<file path="config.mk">
export PLATFORM = asap7
export DESIGN_NAME = key_search_controller_flat
export DESIGN_NICKNAME = d
export VERILOG_FILES = /design/src/rtl/key_search_controller_pkg.sv /design/src/rtl/key_search_controller_if.sv /design/src/rtl/key_search_controller.sv /design/src/flat_wrapper.sv
export SDC_FILE = /design/constraint.sdc
export NUM_CORES = 1
export LEC_CHECK = 0
export ABC_AREA = 1
export CAP_MARGIN = 25
export CORE_UTILIZATION = 57
export CORNER = TC
export DETAILED_ROUTE_END_ITERATION = 7
export DONT_BUFFER_PORTS = 1
export PLACE_DENSITY = 0.89
export SLEW_MARGIN = 20
export SYNTH_ARGS = -nofsm -noshare
export SYNTH_HDL_FRONTEND = slang
export SYNTH_SLANG_ARGS = --single-unit
</file>
<file path="constraint.sdc">
# times in ps, capacitances in fF
create_clock -name clk -period 260 [get_ports clk]
set_clock_uncertainty 5 [all_clocks]
set_input_delay 52 -clock clk [delete_from_list [all_inputs] [get_ports clk]]
set_output_delay 52 -clock clk [all_outputs]
set_load 3 [all_outputs]
</file>
<file path="src/rtl/key_search_controller_pkg.sv">
// Shared types and helpers for the RC4 key search controller.
package key_search_pkg;

  typedef enum logic [3:0] {
    IDLE      = 4'd0,
    START_DP  = 4'd1,
    WAIT_DP   = 4'd2,
    ACK_DP    = 4'd3,
    WAIT_DROP = 4'd4,
    CHK_ADDR  = 4'd5,
    CHK_WAIT  = 4'd6,
    CHK_DATA  = 4'd7,
    NEXT_KEY  = 4'd8,
    FOUND     = 4'd9,
    FAILED    = 4'd10
  } ks_state_t;

  localparam logic [7:0] CHAR_LO    = 8'h61;
  localparam logic [7:0] CHAR_HI    = 8'h7A;
  localparam logic [7:0] CHAR_SPACE = 8'h20;

  // A plaintext byte is acceptable if it is a lowercase letter or a space.
  function automatic logic is_valid_char(input logic [7:0] b);
    return ((b >= CHAR_LO) && (b <= CHAR_HI)) || (b == CHAR_SPACE);
  endfunction

endpackage

</file>
<file path="src/rtl/key_search_controller_if.sv">
// Datapath handshake and D-memory read port between controller and datapath.
// Handshake: datapath_start is a one-cycle pulse that launches a pass while
// input_key is stable; datapath_done is a level held by the datapath until
// the controller returns a one-cycle datapath_done_ack; the controller then
// waits for datapath_done to fall before reading D memory (1-cycle latency).
interface key_search_if #(
  parameter int KEY_WIDTH = 10
);
  logic                 datapath_start;
  logic [KEY_WIDTH-1:0] input_key;
  logic                 datapath_done;
  logic                 datapath_done_ack;
  logic [7:0]           d_mem_rd_addr;
  logic [7:0]           d_mem_rd_data;

  modport master (
    output datapath_start,
    output input_key,
    input  datapath_done,
    output datapath_done_ack,
    output d_mem_rd_addr,
    input  d_mem_rd_data
  );

  modport slave (
    input  datapath_start,
    input  input_key,
    output datapath_done,
    input  datapath_done_ack,
    input  d_mem_rd_addr,
    output d_mem_rd_data
  );
endinterface

</file>
<file path="src/rtl/key_search_controller.sv">
// Steps the key from KEY_START to KEY_LAST, runs one datapath pass per key,
// then scans MSG_LEN decrypted bytes; stops on the first all-valid plaintext.
module key_search_controller
  import key_search_pkg::*;
#(
  parameter int KEY_WIDTH = 10,
  parameter int KEY_START = 0,
  parameter int KEY_LAST  = 2**KEY_WIDTH - 1,
  parameter int MSG_LEN   = 32
) (
  input  logic       clk,
  input  logic       reset_n,
  input  logic       search_start,
  key_search_if.master dp,
  output logic       busy,
  output logic       found,
  output logic       failed,
  output ks_state_t  state
);

  localparam int IDX_W = (MSG_LEN > 1) ? $clog2(MSG_LEN) : 1;

  ks_state_t  next_state;
  logic [IDX_W-1:0] idx;
  logic       char_ok;
  logic       last_byte;
  logic       last_key;

  assign char_ok   = is_valid_char(dp.d_mem_rd_data);
  assign last_byte = (idx == IDX_W'(MSG_LEN - 1));
  assign last_key  = (dp.input_key == KEY_WIDTH'(KEY_LAST));

  // State register plus the key counter, byte index and read address.
  always_ff @(posedge clk or negedge reset_n) begin
    if (!reset_n) begin
      state            <= IDLE;
      dp.input_key     <= KEY_WIDTH'(KEY_START);
      dp.d_mem_rd_addr <= 8'd0;
      idx              <= '0;
    end else begin
      state <= next_state;
      case (state)
        IDLE, FOUND, FAILED: if (search_start) dp.input_key <= KEY_WIDTH'(KEY_START);
        ACK_DP:   idx <= '0;
        CHK_ADDR: dp.d_mem_rd_addr <= 8'(idx);
        CHK_DATA: if (char_ok && !last_byte) idx <= idx + 1'b1;
        // KEY_LAST is tested before incrementing, so the key never wraps.
        NEXT_KEY: if (!last_key) dp.input_key <= dp.input_key + 1'b1;
        default: ;
      endcase
    end
  end

  // Next-state decode and state-derived pulse/status outputs.
  always_comb begin
    next_state           = state;
    dp.datapath_start    = 1'b0;
    dp.datapath_done_ack = 1'b0;
    busy                 = 1'b1;
    found                = 1'b0;
    failed               = 1'b0;
    case (state)
      IDLE: begin
        busy = 1'b0;
        if (search_start) next_state = START_DP;
      end
      START_DP: begin
        dp.datapath_start = 1'b1;
        next_state        = WAIT_DP;
      end
      WAIT_DP:   if (dp.datapath_done) next_state = ACK_DP;
      ACK_DP: begin
        dp.datapath_done_ack = 1'b1;
        next_state           = WAIT_DROP;
      end
      WAIT_DROP: if (!dp.datapath_done) next_state = CHK_ADDR;
      CHK_ADDR:  next_state = CHK_WAIT;
      CHK_WAIT:  next_state = CHK_DATA;
      CHK_DATA: begin
        if (!char_ok)       next_state = NEXT_KEY;
        else if (last_byte) next_state = FOUND;
        else                next_state = CHK_ADDR;
      end
      NEXT_KEY:  next_state = last_key ? FAILED : START_DP;
      FOUND: begin
        busy  = 1'b0;
        found = 1'b1;
        if (search_start) next_state = START_DP;
      end
      FAILED: begin
        busy   = 1'b0;
        failed = 1'b1;
        if (search_start) next_state = START_DP;
      end
      default: next_state = IDLE;
    endcase
  end

endmodule

</file>
<file path="src/flat_wrapper.sv">
// flat-port wrapper written by rule: the top's interface ports become plain ports
module key_search_controller_flat import key_search_pkg::*;
#(
  parameter int KEY_WIDTH = 10,
  parameter int KEY_START = 0,
  parameter int KEY_LAST  = 2**KEY_WIDTH - 1,
  parameter int MSG_LEN   = 32
)
  (clk, reset_n, search_start, busy, found, failed, state, dp_datapath_start, dp_input_key, dp_datapath_done, dp_datapath_done_ack, dp_d_mem_rd_addr, dp_d_mem_rd_data);
  key_search_if #(.KEY_WIDTH(KEY_WIDTH)) dp_i ();
  input  logic clk;
  input  logic reset_n;
  input  logic search_start;
  output logic busy;
  output logic found;
  output logic failed;
  output ks_state_t state;
  output wire logic [$bits(dp_i.datapath_start)-1:0] dp_datapath_start;
  output wire logic [$bits(dp_i.input_key)-1:0] dp_input_key;
  input wire logic [$bits(dp_i.datapath_done)-1:0] dp_datapath_done;
  output wire logic [$bits(dp_i.datapath_done_ack)-1:0] dp_datapath_done_ack;
  output wire logic [$bits(dp_i.d_mem_rd_addr)-1:0] dp_d_mem_rd_addr;
  input wire logic [$bits(dp_i.d_mem_rd_data)-1:0] dp_d_mem_rd_data;
  assign dp_datapath_start = dp_i.datapath_start;
  assign dp_input_key = dp_i.input_key;
  assign dp_i.datapath_done = dp_datapath_done;
  assign dp_datapath_done_ack = dp_i.datapath_done_ack;
  assign dp_d_mem_rd_addr = dp_i.d_mem_rd_addr;
  assign dp_i.d_mem_rd_data = dp_d_mem_rd_data;
  key_search_controller #(.KEY_WIDTH(KEY_WIDTH), .KEY_START(KEY_START), .KEY_LAST(KEY_LAST), .MSG_LEN(MSG_LEN)) u_core (.clk(clk), .reset_n(reset_n), .search_start(search_start), .dp(dp_i), .busy(busy), .found(found), .failed(failed), .state(state));
endmodule
</file>
<file path="asap7_excerpts/config.mk">
# Some lines of asap7/config.mk
# A value set with ?= is a default, which the design's own settings replace.
export DONT_USE_CELLS          = *x1p*_ASAP7* *xp*_ASAP7*
export DONT_USE_CELLS          += SDF* ICG*
export MIN_ROUTING_LAYER       ?= M2
export MIN_CLK_ROUTING_LAYER   ?= M4
export MAX_ROUTING_LAYER       ?= M7
</file>
<file path="asap7_excerpts/tech.lef">
# Some lines of asap7/lef/asap7_tech_1x_201209.lef
LAYER M1
  TYPE ROUTING ;
  DIRECTION VERTICAL ;
  PITCH 0.036 ;
  WIDTH 0.018 ;
END M1
LAYER M2
  TYPE ROUTING ;
  DIRECTION HORIZONTAL ;
  WIDTH 0.018 ;
  PITCH 0.045 0.036 ;
END M2
LAYER M3
  TYPE ROUTING ;
  DIRECTION VERTICAL ;
  PITCH 0.036 ;
  WIDTH 0.018 ;
END M3
LAYER M4
  TYPE ROUTING ;
  DIRECTION HORIZONTAL ;
  PITCH 0.048 ;
  WIDTH 0.024 ;
END M4
LAYER M5
  TYPE ROUTING ;
  DIRECTION VERTICAL ;
  PITCH 0.048 ;
  WIDTH 0.024 ;
END M5
LAYER M6
  TYPE ROUTING ;
  DIRECTION HORIZONTAL ;
  PITCH 0.064 ;
  WIDTH 0.032 ;
END M6
LAYER M7
  TYPE ROUTING ;
  DIRECTION VERTICAL ;
  PITCH 0.064 ;
  WIDTH 0.032 ;
  TYPE ROUTING ;
  DIRECTION VERTICAL ;
END M7
# Some lines of asap7/lef/asap7sc7p5t_28_R_1x_220121a.lef
SITE asap7sc7p5t
  CLASS CORE ;
  SIZE 0.054 BY 0.270 ;
END asap7sc7p5t
</file>
<file path="asap7_excerpts/setRC.tcl">
# Some lines of asap7/setRC.tcl
# Resistance in kohm and capacitance in fF, per um of wire. Final timing uses extracted values instead.
set_layer_rc -layer M2 -resistance 4.62311E-02 -capacitance 1.84542E-01
set_layer_rc -layer M3 -resistance 3.63251E-02 -capacitance 1.53955E-01
set_layer_rc -layer M4 -resistance 2.03083E-02 -capacitance 1.89434E-01
set_layer_rc -layer M5 -resistance 1.93005E-02 -capacitance 1.71593E-01
set_layer_rc -layer M6 -resistance 1.18619E-02 -capacitance 1.76146E-01
set_layer_rc -layer M7 -resistance 1.25311E-02 -capacitance 1.47030E-01
set_wire_rc -signal -resistance 3.23151E-02 -capacitance 1.73323E-01
set_wire_rc -clock -resistance 5.13971E-02 -capacitance 1.44549E-01
</file>
<file path="asap7_excerpts/cells.lib">
/* Parts of the Liberty data used for synthesis and timing (excerpt, values as in the source). It
   holds, for a selection of cell families, the type with the most total area after synthesis of the
   first run. Some cells of the worst setup path after synthesis of the first run are included. Some
   of that path's arcs have their delay table, in full. Further tables are examples, with their
   first few index points only. Units and nominal conditions, the same in each file, are given once.
   Other cells, attributes and tables are omitted. */
/* asap7/lib/NLDM/asap7sc7p5t_OA_RVT_TT_nldm_211120.lib.gz */
library (asap7sc7p5t_OA_RVT_TT_nldm_211120) {
  delay_model : table_lookup;
  capacitive_load_unit (1,ff);
  leakage_power_unit : "1pW";
  time_unit : "1ps";
  voltage_unit : "1V";
  input_threshold_pct_fall : 50;
  input_threshold_pct_rise : 50;
  nom_temperature : 25;
  nom_voltage : 0.7;
  output_threshold_pct_fall : 50;
  output_threshold_pct_rise : 50;
  slew_lower_threshold_pct_fall : 10;
  slew_lower_threshold_pct_rise : 10;
  slew_upper_threshold_pct_fall : 90;
  slew_upper_threshold_pct_rise : 90;
  operating_conditions (PVT_0P7V_25C) {
    process : 1;
    temperature : 25;
    voltage : 0.7;
  }
  cell (OAI21x1_ASAP7_75t_R) {
    area : 0.11664;
    leakage_power () {
      value : 140.085;
    }
    pin (Y) {
      direction : output;
      function : "(!A1 * !A2) + (!B)";
      max_capacitance : 46.08;
    }
    pin (A1) {
      direction : input;
      capacitance : 1.1124;
    }
    pin (A2) {
      direction : input;
      capacitance : 0.952497;
    }
    pin (B) {
      direction : input;
      capacitance : 1.25069;
    }
  }
}
/* asap7/lib/NLDM/asap7sc7p5t_SEQ_RVT_TT_nldm_220123.lib */
library (asap7sc7p5t_SEQ_RVT_TT_nldm_220123) {
  power_lut_template (passive_power_template_7x1) {
    variable_1 : input_transition_time;
  }
  cell (DFFASRHQNx1_ASAP7_75t_R) {
    area : 0.37908;
    leakage_power () {
      value : 288.555;
    }
    pin (QN) {
      direction : output;
      function : "IQN";
      max_capacitance : 46.08;
    }
    pin (CLK) {
      direction : input;
      capacitance : 0.462899;
      internal_power () {
        when : "(!D * !RESETN * !SETN * !QN)";
        rise_power (passive_power_template_7x1) {
          index_1 ("5, 10, 20");
          values ( \
            "0.267014, 0.264108, 0.259228" \
          );
        }
      }
    }
    pin (D) {
      direction : input;
      capacitance : 0.561679;
    }
    pin (RESETN) {
      direction : input;
      capacitance : 0.73979;
    }
    pin (SETN) {
      direction : input;
      capacitance : 1.07945;
    }
    ff (IQN,IQNN) {
      clear : "!SETN";
      clocked_on : "CLK";
      next_state : "!D";
      preset : "!RESETN";
    }
  }
}
/* asap7/lib/NLDM/asap7sc7p5t_SIMPLE_RVT_TT_nldm_211120.lib.gz */
library (asap7sc7p5t_SIMPLE_RVT_TT_nldm_211120) {
  lu_table_template (delay_template_7x7_x1) {
    variable_1 : input_net_transition;
    variable_2 : total_output_net_capacitance;
  }
  power_lut_template (power_template_7x7_x1) {
    variable_1 : input_transition_time;
    variable_2 : total_output_net_capacitance;
  }
  cell (NAND3x2_ASAP7_75t_R) {
    area : 0.2916;
    pin (Y) {
      direction : output;
      function : "(!A) + (!B) + (!C)";
      max_capacitance : 92.16;
      timing () {
        related_pin : "A";
        timing_sense : negative_unate;
        timing_type : combinational;
        cell_fall (delay_template_7x7_x1) {
          index_1 ("5, 10, 20, 40, 80, 160, 320");
          index_2 ("1.44, 2.88, 5.76, 11.52, 23.04, 46.08, 92.16");
          values ( \
            "7.28263, 9.39434, 13.4926, 21.5924, 37.7601, 70.0459, 134.576", \
            "8.77573, 10.8631, 14.9708, 23.1265, 39.2399, 71.5005, 136.012", \
            "10.8666, 13.6165, 18.1345, 26.3446, 42.5272, 74.7562, 139.243", \
            "13.4345, 17.1757, 23.1942, 32.6091, 48.7852, 80.8182, 145.104", \
            "16.1954, 21.2794, 29.3713, 41.9062, 61.3788, 93.8443, 157.986", \
            "18.8078, 25.6155, 36.692, 53.7614, 79.3418, 118.218, 183.45", \
            "19.7037, 28.9553, 43.8499, 67.1916, 101.767, 154.116, 233.308" \
          );
        }
      }
    }
    pin (A) {
      direction : input;
      capacitance : 2.64384;
    }
    pin (B) {
      direction : input;
      capacitance : 2.58437;
    }
    pin (C) {
      direction : input;
      capacitance : 2.38467;
    }
  }
  cell (NOR2x1_ASAP7_75t_R) {
    area : 0.08748;
    leakage_power () {
      value : 82.0628;
    }
    pin (Y) {
      direction : output;
      function : "(!A * !B)";
      max_capacitance : 46.08;
      internal_power () {
        related_pin : "B";
        rise_power (power_template_7x7_x1) {
          index_1 ("5, 10");
          index_2 ("0.72, 1.44, 2.88");
          values ( \
            "0.228081, 0.232551, 0.235763", \
            "0.22085, 0.227728, 0.229636" \
          );
        }
      }
    }
    pin (A) {
      direction : input;
      capacitance : 1.00136;
    }
    pin (B) {
      direction : input;
      capacitance : 1.01718;
    }
  }
  cell (NOR2x2_ASAP7_75t_R) {
    area : 0.1458;
    pin (Y) {
      direction : output;
      function : "(!A * !B)";
      max_capacitance : 92.16;
      timing () {
        related_pin : "A";
        timing_sense : negative_unate;
        timing_type : combinational;
        cell_rise (delay_template_7x7_x1) {
          index_1 ("5, 10, 20, 40, 80, 160, 320");
          index_2 ("1.44, 2.88, 5.76, 11.52, 23.04, 46.08, 92.16");
          values ( \
            "9.42473, 12.3153, 18.0024, 29.2776, 51.7681, 96.7169, 186.599", \
            "10.9319, 13.8412, 19.5567, 30.8409, 53.3391, 98.3042, 188.183", \
            "13.3093, 16.5588, 22.3175, 33.6461, 56.1678, 101.148, 191.059", \
            "16.4824, 20.3832, 27.1956, 38.9716, 61.5099, 106.616, 196.553", \
            "20.5685, 25.7308, 34.2541, 48.2989, 72.3096, 117.356, 207.345", \
            "25.0246, 32.1889, 43.6669, 61.4673, 90.4907, 138.681, 228.939", \
            "29.5983, 39.4457, 55.1439, 79.2723, 115.73, 174.693, 270.315" \
          );
        }
      }
    }
    pin (A) {
      direction : input;
      capacitance : 1.93079;
    }
    pin (B) {
      direction : input;
      capacitance : 2.05083;
    }
  }
}
</file>
# The excerpt's cells in the synthesized netlist of the first run

Instances and area:

| cell                          | number | area (um2) |
|---|---|---|
| DFFASRHQNx1                   | 24     | 9.098 |
| NOR2x1                        | 21     | 1.837 |
| OAI21x1                       | 14     | 1.633 |
| NAND3x2                       | 2      | 0.583 |
| NOR2x2                        | 2      | 0.292 |
| types not in the excerpt (22) | 129    | 11.110 |
| total                         | 192    | 24.553 |

# Worst setup path after synthesis of the first run, arc by arc

OpenSTA, ideal clock, no wires.

Kind: reg2reg
Launch clock arrival: 0.0 ps

Arc by arc:

| cell        | timing arc | edge in and out | slew at the input (ps) | load capacitance (fF) | arc delay (ps) | arrival at the output (ps) |
|---|---|---|---|---|---|---|
| DFFASRHQNx1 | CLK->QN    | rise->fall      | 0.0                    | 5.07                  | 75.7           | 75.7 |
| NOR2x2      | A->Y       | fall->rise      | 52.1                   | 5.20                  | 27.9           | 103.6 |
| NAND3x2     | A->Y       | rise->fall      | 35.3                   | 4.72                  | 20.0           | 123.6 |
| NOR3x2      | A->Y       | fall->rise      | 25.9                   | 5.18                  | 23.0           | 146.6 |
| NAND3x2     | A->Y       | rise->fall      | 36.0                   | 3.88                  | 18.5           | 165.0 |
| OAI21x1     | A2->Y      | fall->rise      | 23.7                   | 9.32                  | 48.8           | 213.9 |
| NAND2x2     | B->Y       | rise->fall      | 88.9                   | 4.76                  | 28.0           | 241.9 |
| OAI21x1     | A2->Y      | fall->rise      | 34.6                   | 0.56                  | 16.0           | 257.9 |

Arrival: 257.9 ps
Data required time: 226.4 ps
Setup slack: -31.5 ps

==> flow_metrics.env, run 1 <==
export IMPL_wl_m4_um=49
export IMPL_vdd_drop_max_v=0.00510
export IMPL_finalCritPeriodShare_pct=118
export IMPL_ys_types=27
export IMPL_min_period_ps=307
export IMPL_synth_top_area_share_pct=37.1
export IMPL_crit_path_end_kind="output port"
export IMPL_layout_drive_gt1_share_pct=39.9
export IMPL_powerDensity_mw_per_mm2=22300
export IMPL_grt_max_degree=25
export IMPL_drv_slew=0
export IMPL_layout_common_cells="48 x BUFx3, 24 x INVx1, 24 x DFFASRHQNx1, 24 x TIEHIx1, 18 x NOR2x1"
export IMPL_hold_violations=0
export IMPL_violations="negative setup slack"
export IMPL_drc=0
export IMPL_final_antenna_net_count=0
export IMPL_root_buffer="BUFx2"
export IMPL_m3WireLength_um=299
export IMPL_routedWlPerCell_um=1.67
export IMPL_critPathMaxFanout=4
export IMPL_clk_path_buf_depth=2
export IMPL_die_area_sq_um=73.3
export IMPL_crit_top_cell="NOR2x1"
export IMPL_final_common_cell="BUFx3"
export IMPL_wl_um=537
export IMPL_synthesis_area_sq_um=24.6
export IMPL_clkTransAtPathRegs_ps=41
export IMPL_dpl_instance_area_sq_um=30.2
export IMPL_syn_inst=192
export IMPL_instances_no_fill=321
export IMPL_run_status="finished, violations left"
export IMPL_grt_pass1_vias=1894
export IMPL_cts_sinks=24
export IMPL_setup_slack_ps=-46.7
export IMPL_nNetsFinal=286
export IMPL_cp_cell_sequence="NOR2x1 > NOR2x1 > NAND2x1 > OAI21x1 > INVx2 > BUFx3"
export IMPL_gp_congestion=0.513
export IMPL_design_area_sq_um=33.7
export IMPL_cts_htree_levels=1
export IMPL_synth_seq_area_share_pct=37.1
export IMPL_crit_required_ps=203
export IMPL_fmax_mhz=3260
export IMPL_leakagePower_nw=29.9
export IMPL_overflow=0
export IMPL_hp_class="input pin to async pin"
export IMPL_rsz0062_at_grt="yes"
export IMPL_rows=24
export IMPL_numCtsBuffers=3
export IMPL_setup_viol=22
export IMPL_vias=1971
export IMPL_finalSetupTns_ps=-482
export IMPL_die_x_um=8.56
export IMPL_hold_ws_ps=3.03
export IMPL_drtIter0Drc=6
export IMPL_port_buffers=0
export IMPL_worst_setup_path_start_kind="flip-flop"
export IMPL_n_antenna_cell=0
export IMPL_max_stage_delay_ps=83
export IMPL_core_area_sq_um=42.3
export IMPL_slew_headroom_pct=65.5
export IMPL_synth_largest_area_cell="DFFASRHQNx1"
export IMPL_ys_warn_count=1
export IMPL_wl_m2_um=173
export IMPL_ys_ff_latch=24
export IMPL_syn_to_final_growth_pct=37.1
export IMPL_critical_path_class="flip-flop to output port"
export IMPL_grt_pass1_wl_um=845
export IMPL_synthTopCellsByArea="DFFASRHQNx1 37%, NOR2x1 7.5%, OAI21x1 6.7%, NAND2x1 6.1%, AND2x2 5.3%"
export IMPL_start_util_pct=58.0
export IMPL_fp_dieH_um=8.56
export IMPL_dpl_hpwl_um=369
export IMPL_worst_slew_pin_slew_ps=111
export IMPL_dp_cells=296
export IMPL_io_pins=39
export IMPL_crit_slowest_cell="DFFASRHQNx1"
export IMPL_clk_latency_ps=51
export IMPL_syn_avg_cell_area_sq_um=0.128
export IMPL_cp_arrival_ps=250
export IMPL_max_cap_viol_count=0
export IMPL_viasPerCell=6.14
export IMPL_cts_tree="built"
export IMPL_grtUsageTotal_pct=8.86
export IMPL_first_pass_iters=3
==> power by group <==
group,leakage [nW],switching (W),internal (W)
Combinational,25.9,0.000271,0.000237
Clock,0.443,0.0000339,0.0000248
Sequential,3.61,0.0000422,0.000142
Total,29.9,0.000347,0.000404
==> layout make-up <==
cell class / instances / area, sq um
Timing Repair Buffer: 57 / 5.44
Inverter: 36 / 1.84
Multi-Input combinational cell: 125 / 14.3
Fill cell: 182 / 8.69
Tap cell: 48 / 1.40
Sequential cell: 24 / 9.10
Clock buffer: 4 / 0.394
Tie cell: 27 / 1.18
==> logic make-up after synthesis <==
group / Yosys count / synth area share, %
other: 2 / 0.356
buffers and inverters: 41 / 8.37
XOR/XNOR: 1 / 0.653
AND/OR/NAND/NOR: 81 / 33.9
flip-flops: 24 / 37.1
AO/OA/AOI/OAI: 43 / 19.7
==> path summary, 6_finish.rpt <==
kind                                               startpoint                            endpoint  slack, ps  cells past startpoint
max                               u_core.state[0]$_DFFE_PN0P_                                busy        -47                      6
min                                                   reset_n  u_core.dp.input_key[9]$_DFFE_PN0P_          3                      1
max reg2reg                       u_core.state[0]$_DFFE_PN0P_  u_core.dp.input_key[4]$_DFFE_PN0P_        -35                     10
min reg2reg                u_core.dp.input_key[4]$_DFFE_PN0P_  u_core.dp.input_key[4]$_DFFE_PN0P_         52                      1
max in group asynchronous                             reset_n         u_core.state[2]$_DFFE_PN0P_        217                      1
min in group clk                                 search_start         u_core.state[1]$_DFFE_PN0P_          8                      3
==> per-layer routing <==
| metal | vias to the layer above | share of wire, % | GRT usage, % |
|---|---|---|---|
| M7 | - | 0 | 0 |
| M6 | 0 | 0 | 0 |
| M5 | 0 | 2.8 | 2.24 |
| M4 | 27 | 9.1 | 3.29 |
| M3 | 128 | 56 | 19.6 |
| M2 | 1078 | 32 | 17.5 |
| M1 | 738 | - | - |
==> cells in the mapped netlist <==
library cell,number
AND2x2,15
AND3x1,3
AO21x1,13
AOI211x1,4
AOI21x1,6
AOI22x1,1
BUFx2,4
BUFx3,1
DFFASRHQNx1,24
INVx1,30
INVx2,5
INVx3,1
NAND2x1,17
NAND2x2,1
NAND3x1,6
NAND3x2,2
NOR2x1,21
NOR2x2,2
NOR3x2,1
OA21x2,5
OAI21x1,14
OR2x2,1
OR3x1,11
OR4x1,1
TIEHIx1,1
TIELOx1,1
XOR2x2,1
==> critical path: cells and delay by family (launching register included) <==
family                 cells  cell delay [ps]
and+or+nand+nor            3               64
buffers and inverters      2               32
AOI/OAI and AO/OA          1               17
DFF                        1               83
==> flip-flops by register name (all words and copies together) (netlist names) <==
| signal | count |
|---|---|
| u_core.idx | 5 |
| u_core.dp.d_mem_rd_addr | 5 |
| u_core.dp.input_key | 10 |
| u_core.state | 4 |
==> through the flow <==
stage                     total power (W)  utilization [%]  setup WS, ps
after detailed placement         0.000582             71.4         -11.1
after global routing             0.000774             79.5         -52.8
after global placement           0.000577             71.4         -3.27
after CTS                        0.000708             77.4         -37.7
after floorplan                  0.000479                -         -26.6
final                            0.000751             79.5         -46.7
==> what timing repair did <==
action                                  4_1_cts  5_1_grt
gates resized for setup                      21       11
gates cloned                                  0        1
pin swaps                                    11       15
setup buffers                                14        9
endpoints found under the setup margin       18       27
hold buffers                                  1        0
hold endpoints to repair                     24        0
Power figures use the tool's default switching activity.
==> run 2: changes to the inputs <==
--- a/config.mk
+++ b/config.mk
@@ -7,12 +7,13 @@
 export LEC_CHECK = 0
 export ABC_AREA = 1
 export CAP_MARGIN = 25
-export CORE_UTILIZATION = 57
+export CORE_UTILIZATION = 65
 export CORNER = TC
 export DETAILED_ROUTE_END_ITERATION = 7
 export DONT_BUFFER_PORTS = 1
-export PLACE_DENSITY = 0.89
+export PLACE_DENSITY = 0.95
 export SLEW_MARGIN = 20
 export SYNTH_ARGS = -nofsm -noshare
 export SYNTH_HDL_FRONTEND = slang
 export SYNTH_SLANG_ARGS = --single-unit
+export TNS_END_PERCENT = 20
==> constraint.sdc (replaced) <==
# times in ps, capacitances in fF
create_clock -name clk -period 400 [get_ports clk]
set_clock_uncertainty 5 [all_clocks]
set_input_delay 80 -clock clk [delete_from_list [all_inputs] [get_ports clk]]
set_output_delay 80 -clock clk [all_outputs]
set_load 3 [all_outputs]
==> run 2 against run 1 <==
The run now ends clean. Combinational power shrank 62%. Total power down 53%. Worst hold slack gained 29 ps. Critical path depth is the same. Via count decreased by 18%. Sequential share of layout area grew 6.8 points.
==> flow_metrics.env, run 2 (synthesis results as in run 1) <==
export IMPL_run_status="finished clean"
export IMPL_cp_cell_sequence="INVx2 > NAND2x1 > INVx1 > NAND2x1 > OAI21x1 > INVx2"
export IMPL_core_area_sq_um=36.2
export IMPL_leakagePower_nw=17.6
export IMPL_postCtsSetupRepairBufs=0
export IMPL_vdd_drop_max_v=0.00364
export IMPL_worst_setup_path_start_kind="flip-flop"
export IMPL_rsz0062_at_grt="no"
export IMPL_max_stage_delay_ps=80
export IMPL_dp_cells=256
export IMPL_final_common_cell="INVx1"
export IMPL_r2r_start="u_core.dp.input_key[0]$_DFFE_PN0P_"
export IMPL_rows=22
export IMPL_powerDensity_mw_per_mm2=13000
export IMPL_hp_class="input pin to async pin"
export IMPL_vias=1619
export IMPL_critPathMaxFanout=4
export IMPL_finalCritPeriodShare_pct=88.2
export IMPL_largest_reg_flops=10
export IMPL_finalSetupTns_ps=0
export IMPL_seqCellArea_sq_um=9.10
export IMPL_drc=0
export IMPL_clk_path_buf_depth=2
export IMPL_clkTransAtPathRegs_ps=44
export IMPL_worst_slew_pin_slew_ps=105
export IMPL_grt_pass1_wl_um=676
export IMPL_syn_to_final_growth_pct=9.62
export IMPL_io_pins=39
export IMPL_layout_common_cells="30 x INVx1, 24 x DFFASRHQNx1, 24 x TIEHIx1"
export IMPL_fp_dieH_um=8.15
export IMPL_fillers=210
export IMPL_slew_headroom_pct=67.2
export IMPL_root_buffer="BUFx2"
export IMPL_routedWlPerCell_um=1.50
export IMPL_power_total_w=0.000350
export IMPL_cts_sinks=24
export IMPL_overflow=0
export IMPL_cts_resized=0
export IMPL_cts_htree_levels=1
export IMPL_drv_slew=0
export IMPL_fmax_mhz=2840
export IMPL_first_pass_iters=2
export IMPL_ff2ff_path_depth=7
export IMPL_gp_congestion=0.514
export IMPL_setup_viol=0
export IMPL_wl_um=391
export IMPL_viasPerCell=6.20
export IMPL_start_util_pct=67.7
export IMPL_hold_violations=0
export IMPL_max_cap_viol_count=0
export IMPL_multi_input_area_sq_um=13.3
export IMPL_regMostFlops="u_core.dp.input_key"
export IMPL_crit_required_ps=315
export IMPL_cp_arrival_ps=268
export IMPL_nNetsFinal=230
export IMPL_grt_max_degree=25
export IMPL_dpl_hpwl_um=307
export IMPL_numCtsBuffers=3
export IMPL_r2r_end="u_core.dp.input_key[3]$_DFFE_PN0P_"
export IMPL_r2r_setup_slack_ps=85
export IMPL_final_antenna_net_count=0
export IMPL_min_period_ps=353
export IMPL_instances_no_fill=261
export IMPL_die_x_um=8.15
export IMPL_crit_slowest_cell="DFFASRHQNx1"
export IMPL_drtIter0Drc=39
export IMPL_grtUsageTotal_pct=7.66
export IMPL_ctsHoldBuffers=1
export IMPL_cts_tree="built"
export IMPL_port_buffers=0
export IMPL_clk_latency_ps=51
export IMPL_die_area_sq_um=66.4
export IMPL_crit_path_end_kind="output port"
export IMPL_grt_pass1_vias=1536
export IMPL_cp_top_family="flip-flops"
export IMPL_crit_buf_inv=3
export IMPL_critical_path_class="flip-flop to output port"
export IMPL_n_antenna_cell=0
export IMPL_layout_drive_gt1_share_pct=18.0
export IMPL_top_regs="u_core.dp.input_key: 10 flops, u_core.dp.d_mem_rd_addr: 5 flops, u_core.idx: 5 flops"
==> run 2: layer usage <==
layer / routed length [um] / global-route usage [%] / vias up
M1: - / - / 625
M2: 144 / 17.8 / 878
M3: 181 / 14.2 / 97
M7: 0 / 0 / -
M4: 52 / 3.72 / 19
M5: 12 / 2.08 / 0
M6: 0 / 0 / 0
==> run 2: area by class of cell <==
type | count | share of cell area, %
Clock buffer | 3 | 0.813
Inverter | 36 | 6.23
Sequential cell | 24 | 33.8
Timing Repair Buffer | 1 | 0.271
Tie cell | 27 | 4.39
Clock inverter | 1 | 0.271
Multi-Input combinational cell | 125 | 49.5
Tap cell | 44 | 4.77
==> run 2: worst max-delay path by stage <==
stage | start | to | slack, ps | depth (start not counted)
6_report | u_core.state[3]$_DFFE_PN0P_ | busy | 47 | 6
3_5_place_dp | u_core.dp.input_key[0]$_DFFE_PN0P_ | u_core.dp.input_key[4]$_DFFE_PN0P_ | 90 | 7
5_1_grt | u_core.state[3]$_DFFE_PN0P_ | busy | 37 | 6
2_1_floorplan | u_core.dp.input_key[0]$_DFFE_PN0P_ | u_core.dp.input_key[2]$_DFFE_PN0P_ | 108 | 7
4_1_cts | u_core.state[3]$_DFFE_PN0P_ | busy | 48 | 6
3_3_place_gp | u_core.dp.input_key[0]$_DFFE_PN0P_ | u_core.dp.input_key[3]$_DFFE_PN0P_ | 96 | 7
==> run 2: per-stage QoR <==
stage | hold slack [ps] | utilization [%] | worst slack [ps] | area (sq um)
5_1_grt | 32.8 | 74.3 | 36.8 | 26.9
2_1_floorplan | 52.7 | - | 108 | 25.6
3_3_place_gp | 54.2 | 73.3 | 96.4 | 26.6
6_report | 32.2 | 74.3 | 47.3 | 26.9
4_1_cts | 32.7 | 74.3 | 47.9 | 26.9
3_5_place_dp | 54.2 | 73.3 | 90.3 | 26.6
==> run 2: where the power goes <==
part	internal (W)	leakage, nW	switching, W
registers	0.0000922	3.61	0.0000329
logic	0.0000639	13.7	0.000129
clock network	0.00000888	0.281	0.0000224
==> run 3: changes to the inputs <==
--- a/config.mk
+++ b/config.mk
@@ -12,6 +12,7 @@
 export DETAILED_ROUTE_END_ITERATION = 7
 export DONT_BUFFER_PORTS = 1
 export PLACE_DENSITY = 0.95
+export RECOVER_POWER = 100
 export SLEW_MARGIN = 20
 export SYNTH_ARGS = -nofsm -noshare
 export SYNTH_HDL_FRONTEND = slang
==> run 3 against run 2 <==
Clock power is essentially flat. Largest power group unchanged. Count of clock-buffer cells in the layout is the same. Register-to-register slack lost 37 ps. Maximum frequency shrank 4.0%. Sequential power is essentially flat. Critical path depth is the same. First-iteration DRC count is the same. Critical path type unchanged. Wire length shrank 0.26%.
==> flow_metrics.env, run 3 (synthesis results as in run 1) <==
export IMPL_layout_common_cells="35 x INVx1, 24 x DFFASRHQNx1, 24 x TIEHIx1"
export IMPL_first_pass_iters=3
export IMPL_worst_slew_pin_slew_ps=104
export IMPL_die_x_um=8.15
export IMPL_r2r_setup_slack_ps=49
export IMPL_fillers=214
export IMPL_layout_drive_gt1_share_pct=14.7
export IMPL_slew_headroom_pct=67.4
export IMPL_cp_cell_sequence="INVx1 > NAND2x1 > INVx1 > NAND2x1 > OAI21x1 > INVx2"
export IMPL_grt_pass1_wl_um=676
export IMPL_m3WireLength_um=182
export IMPL_r2r_start="u_core.state[3]$_DFFE_PN0P_"
export IMPL_preCtsSetupSlack_ps=90.3
export IMPL_seqCellArea_sq_um=9.10
export IMPL_postCtsSetupRepairBufs=0
export IMPL_viasPerCell=6.26
export IMPL_grt_max_degree=25
export IMPL_crit_path_end_kind="output port"
export IMPL_rows=22
export IMPL_start_util_pct=67.7
export IMPL_max_cap_viol_count=0
export IMPL_numCtsBuffers=3
export IMPL_cts_tree="built"
export IMPL_n_antenna_cell=0
export IMPL_critical_path_class="flip-flop to output port"
export IMPL_rsz0062_at_grt="no"
export IMPL_drv_slew=0
export IMPL_vdd_drop_max_v=0.00362
export IMPL_finalCritPeriodShare_pct=91.9
export IMPL_min_period_ps=367
export IMPL_finalSetupTns_ps=0
export IMPL_crit_required_ps=315
export IMPL_p_sw_w=0.000182
export IMPL_root_buffer="BUFx2"
export IMPL_worst_path_stages=6
export IMPL_power_total_w=0.000346
export IMPL_grtUsageTotal_pct=7.66
export IMPL_dpl_hpwl_um=307
export IMPL_fp_dieH_um=8.15
export IMPL_power_clock_fraction_pct=9.1
export IMPL_final_antenna_net_count=0
export IMPL_leakagePower_nw=17.3
export IMPL_overflow=0
export IMPL_io_pins=39
export IMPL_clkTransAtPathRegs_ps=44
export IMPL_drtIter0Drc=39
export IMPL_hp_class="input pin to async pin"
export IMPL_hold_ws_ps=31.9
export IMPL_grt_pass1_vias=1536
export IMPL_syn_to_final_growth_pct=8.79
export IMPL_top_regs="u_core.dp.input_key: 10 flops, u_core.dp.d_mem_rd_addr: 5 flops, u_core.idx: 5 flops"
export IMPL_vias=1634
export IMPL_cp_arrival_ps=282
export IMPL_max_stage_delay_ps=77
export IMPL_ff2ff_path_depth=9
export IMPL_clk_path_buf_depth=2
export IMPL_final_common_cell="INVx1"
export IMPL_cts_resized=0
export IMPL_worst_setup_path_start_kind="flip-flop"
export IMPL_power_frac_comb_pct=55.4
export IMPL_die_area_sq_um=66.4
export IMPL_crit_buf_inv=3
export IMPL_setup_viol=0
export IMPL_cts_htree_levels=1
export IMPL_critPathMaxFanout=4
export IMPL_gp_congestion=0.514
export IMPL_ctsHoldBuffers=1
export IMPL_routedWlPerCell_um=1.49
export IMPL_cp_top_family="buffers and inverters"
export IMPL_powerDensity_mw_per_mm2=12900
export IMPL_wl_m4_um=51
export IMPL_p_int_w=0.000164
export IMPL_wl_m2_um=144
export IMPL_power_frac_seq_pct=35.6
export IMPL_clk_latency_ps=51
export IMPL_r2r_end="u_core.dp.input_key[2]$_DFFE_PN0P_"
export IMPL_hold_violations=0
export IMPL_nNetsFinal=230
export IMPL_setup_slack_ps=32.6
export IMPL_largest_reg_flops=10
export IMPL_run_status="finished clean"
export IMPL_port_buffers=0
export IMPL_drc=0
export IMPL_switching_share_pct=52.6
export IMPL_wl_um=390
export IMPL_fmax_mhz=2720
export IMPL_multi_input_area_sq_um=13.2
export IMPL_regMostFlops="u_core.dp.input_key"
export IMPL_core_area_sq_um=36.2
export IMPL_cts_sinks=24
export IMPL_crit_slowest_cell="DFFASRHQNx1"
run 3: cell types whose count changed in the layout (fill, tap and decap cells not counted):
cell	change
NOR2x2	-1
NAND2x2	-1
INVx2	-4
NAND2x1	+1
INVx3	-1
NOR2x1	+1
INVx1	+5
run 3: metrics by stage:
stage | instance area [sq um] | utilization (%) | cells
floorplan | 25.6 | - | 217
global placement | 26.6 | 73.3 | 256
detailed placement | 26.6 | 73.3 | 256
CTS | 26.9 | 74.3 | 261
global route | 26.7 | 73.7 | 261
finish | 26.7 | 73.7 | 261
run 3: routing by layer:
metal / vias to the layer above / GRT usage (%) / share of wire, %
M1: 625 / - / -
M7: - / 0 / 0
M4: 19 / 3.72 / 13
M2: 886 / 17.8 / 37
M3: 104 / 14.2 / 47
M6: 0 / 0 / 0
M5: 0 / 2.08 / 3.1
run 3: worst max path at each step:
stage | start | end
floorplan | u_core.dp.input_key[0]$_DFFE_PN0P_ | u_core.dp.input_key[2]$_DFFE_PN0P_
global placement | u_core.dp.input_key[0]$_DFFE_PN0P_ | u_core.dp.input_key[3]$_DFFE_PN0P_
detailed placement | u_core.dp.input_key[0]$_DFFE_PN0P_ | u_core.dp.input_key[4]$_DFFE_PN0P_
CTS | u_core.state[3]$_DFFE_PN0P_ | busy
global route | u_core.state[3]$_DFFE_PN0P_ | busy
finish | u_core.state[3]$_DFFE_PN0P_ | busy
run 3: worst register-to-register path, stage delays in order, from the launching register on:
cell and delay [ps]:
DFFASRHQNx1 77, INVx1 39, NAND2x1 33, INVx1 21, NAND2x1 20, OAI21x1 21
AND2x2 29, INVx1 33, NAND2x1 34, OAI21x1 20
run 3: layout make-up:
class	instances	share of cell area, %
tie cells	27	4.42
multi-input cells	125	49.4
clock inverters	1	0.273
clock buffers	3	0.819
repair buffers	1	0.273
well taps	44	4.80
flip-flops and latches	24	34.1
inverters	36	5.95
run 3: power groups by stage:
stage | Sequential [W] | Clock [W] | Combinational [W]
global route | 0.000125 | 0.0000333 | 0.000202
floorplan | 0.000121 | 0 | 0.000184
detailed placement | 0.000127 | 0 | 0.000192
finish | 0.000123 | 0.0000314 | 0.000191
global placement | 0.000127 | 0 | 0.000190
CTS | 0.000125 | 0.0000316 | 0.000194
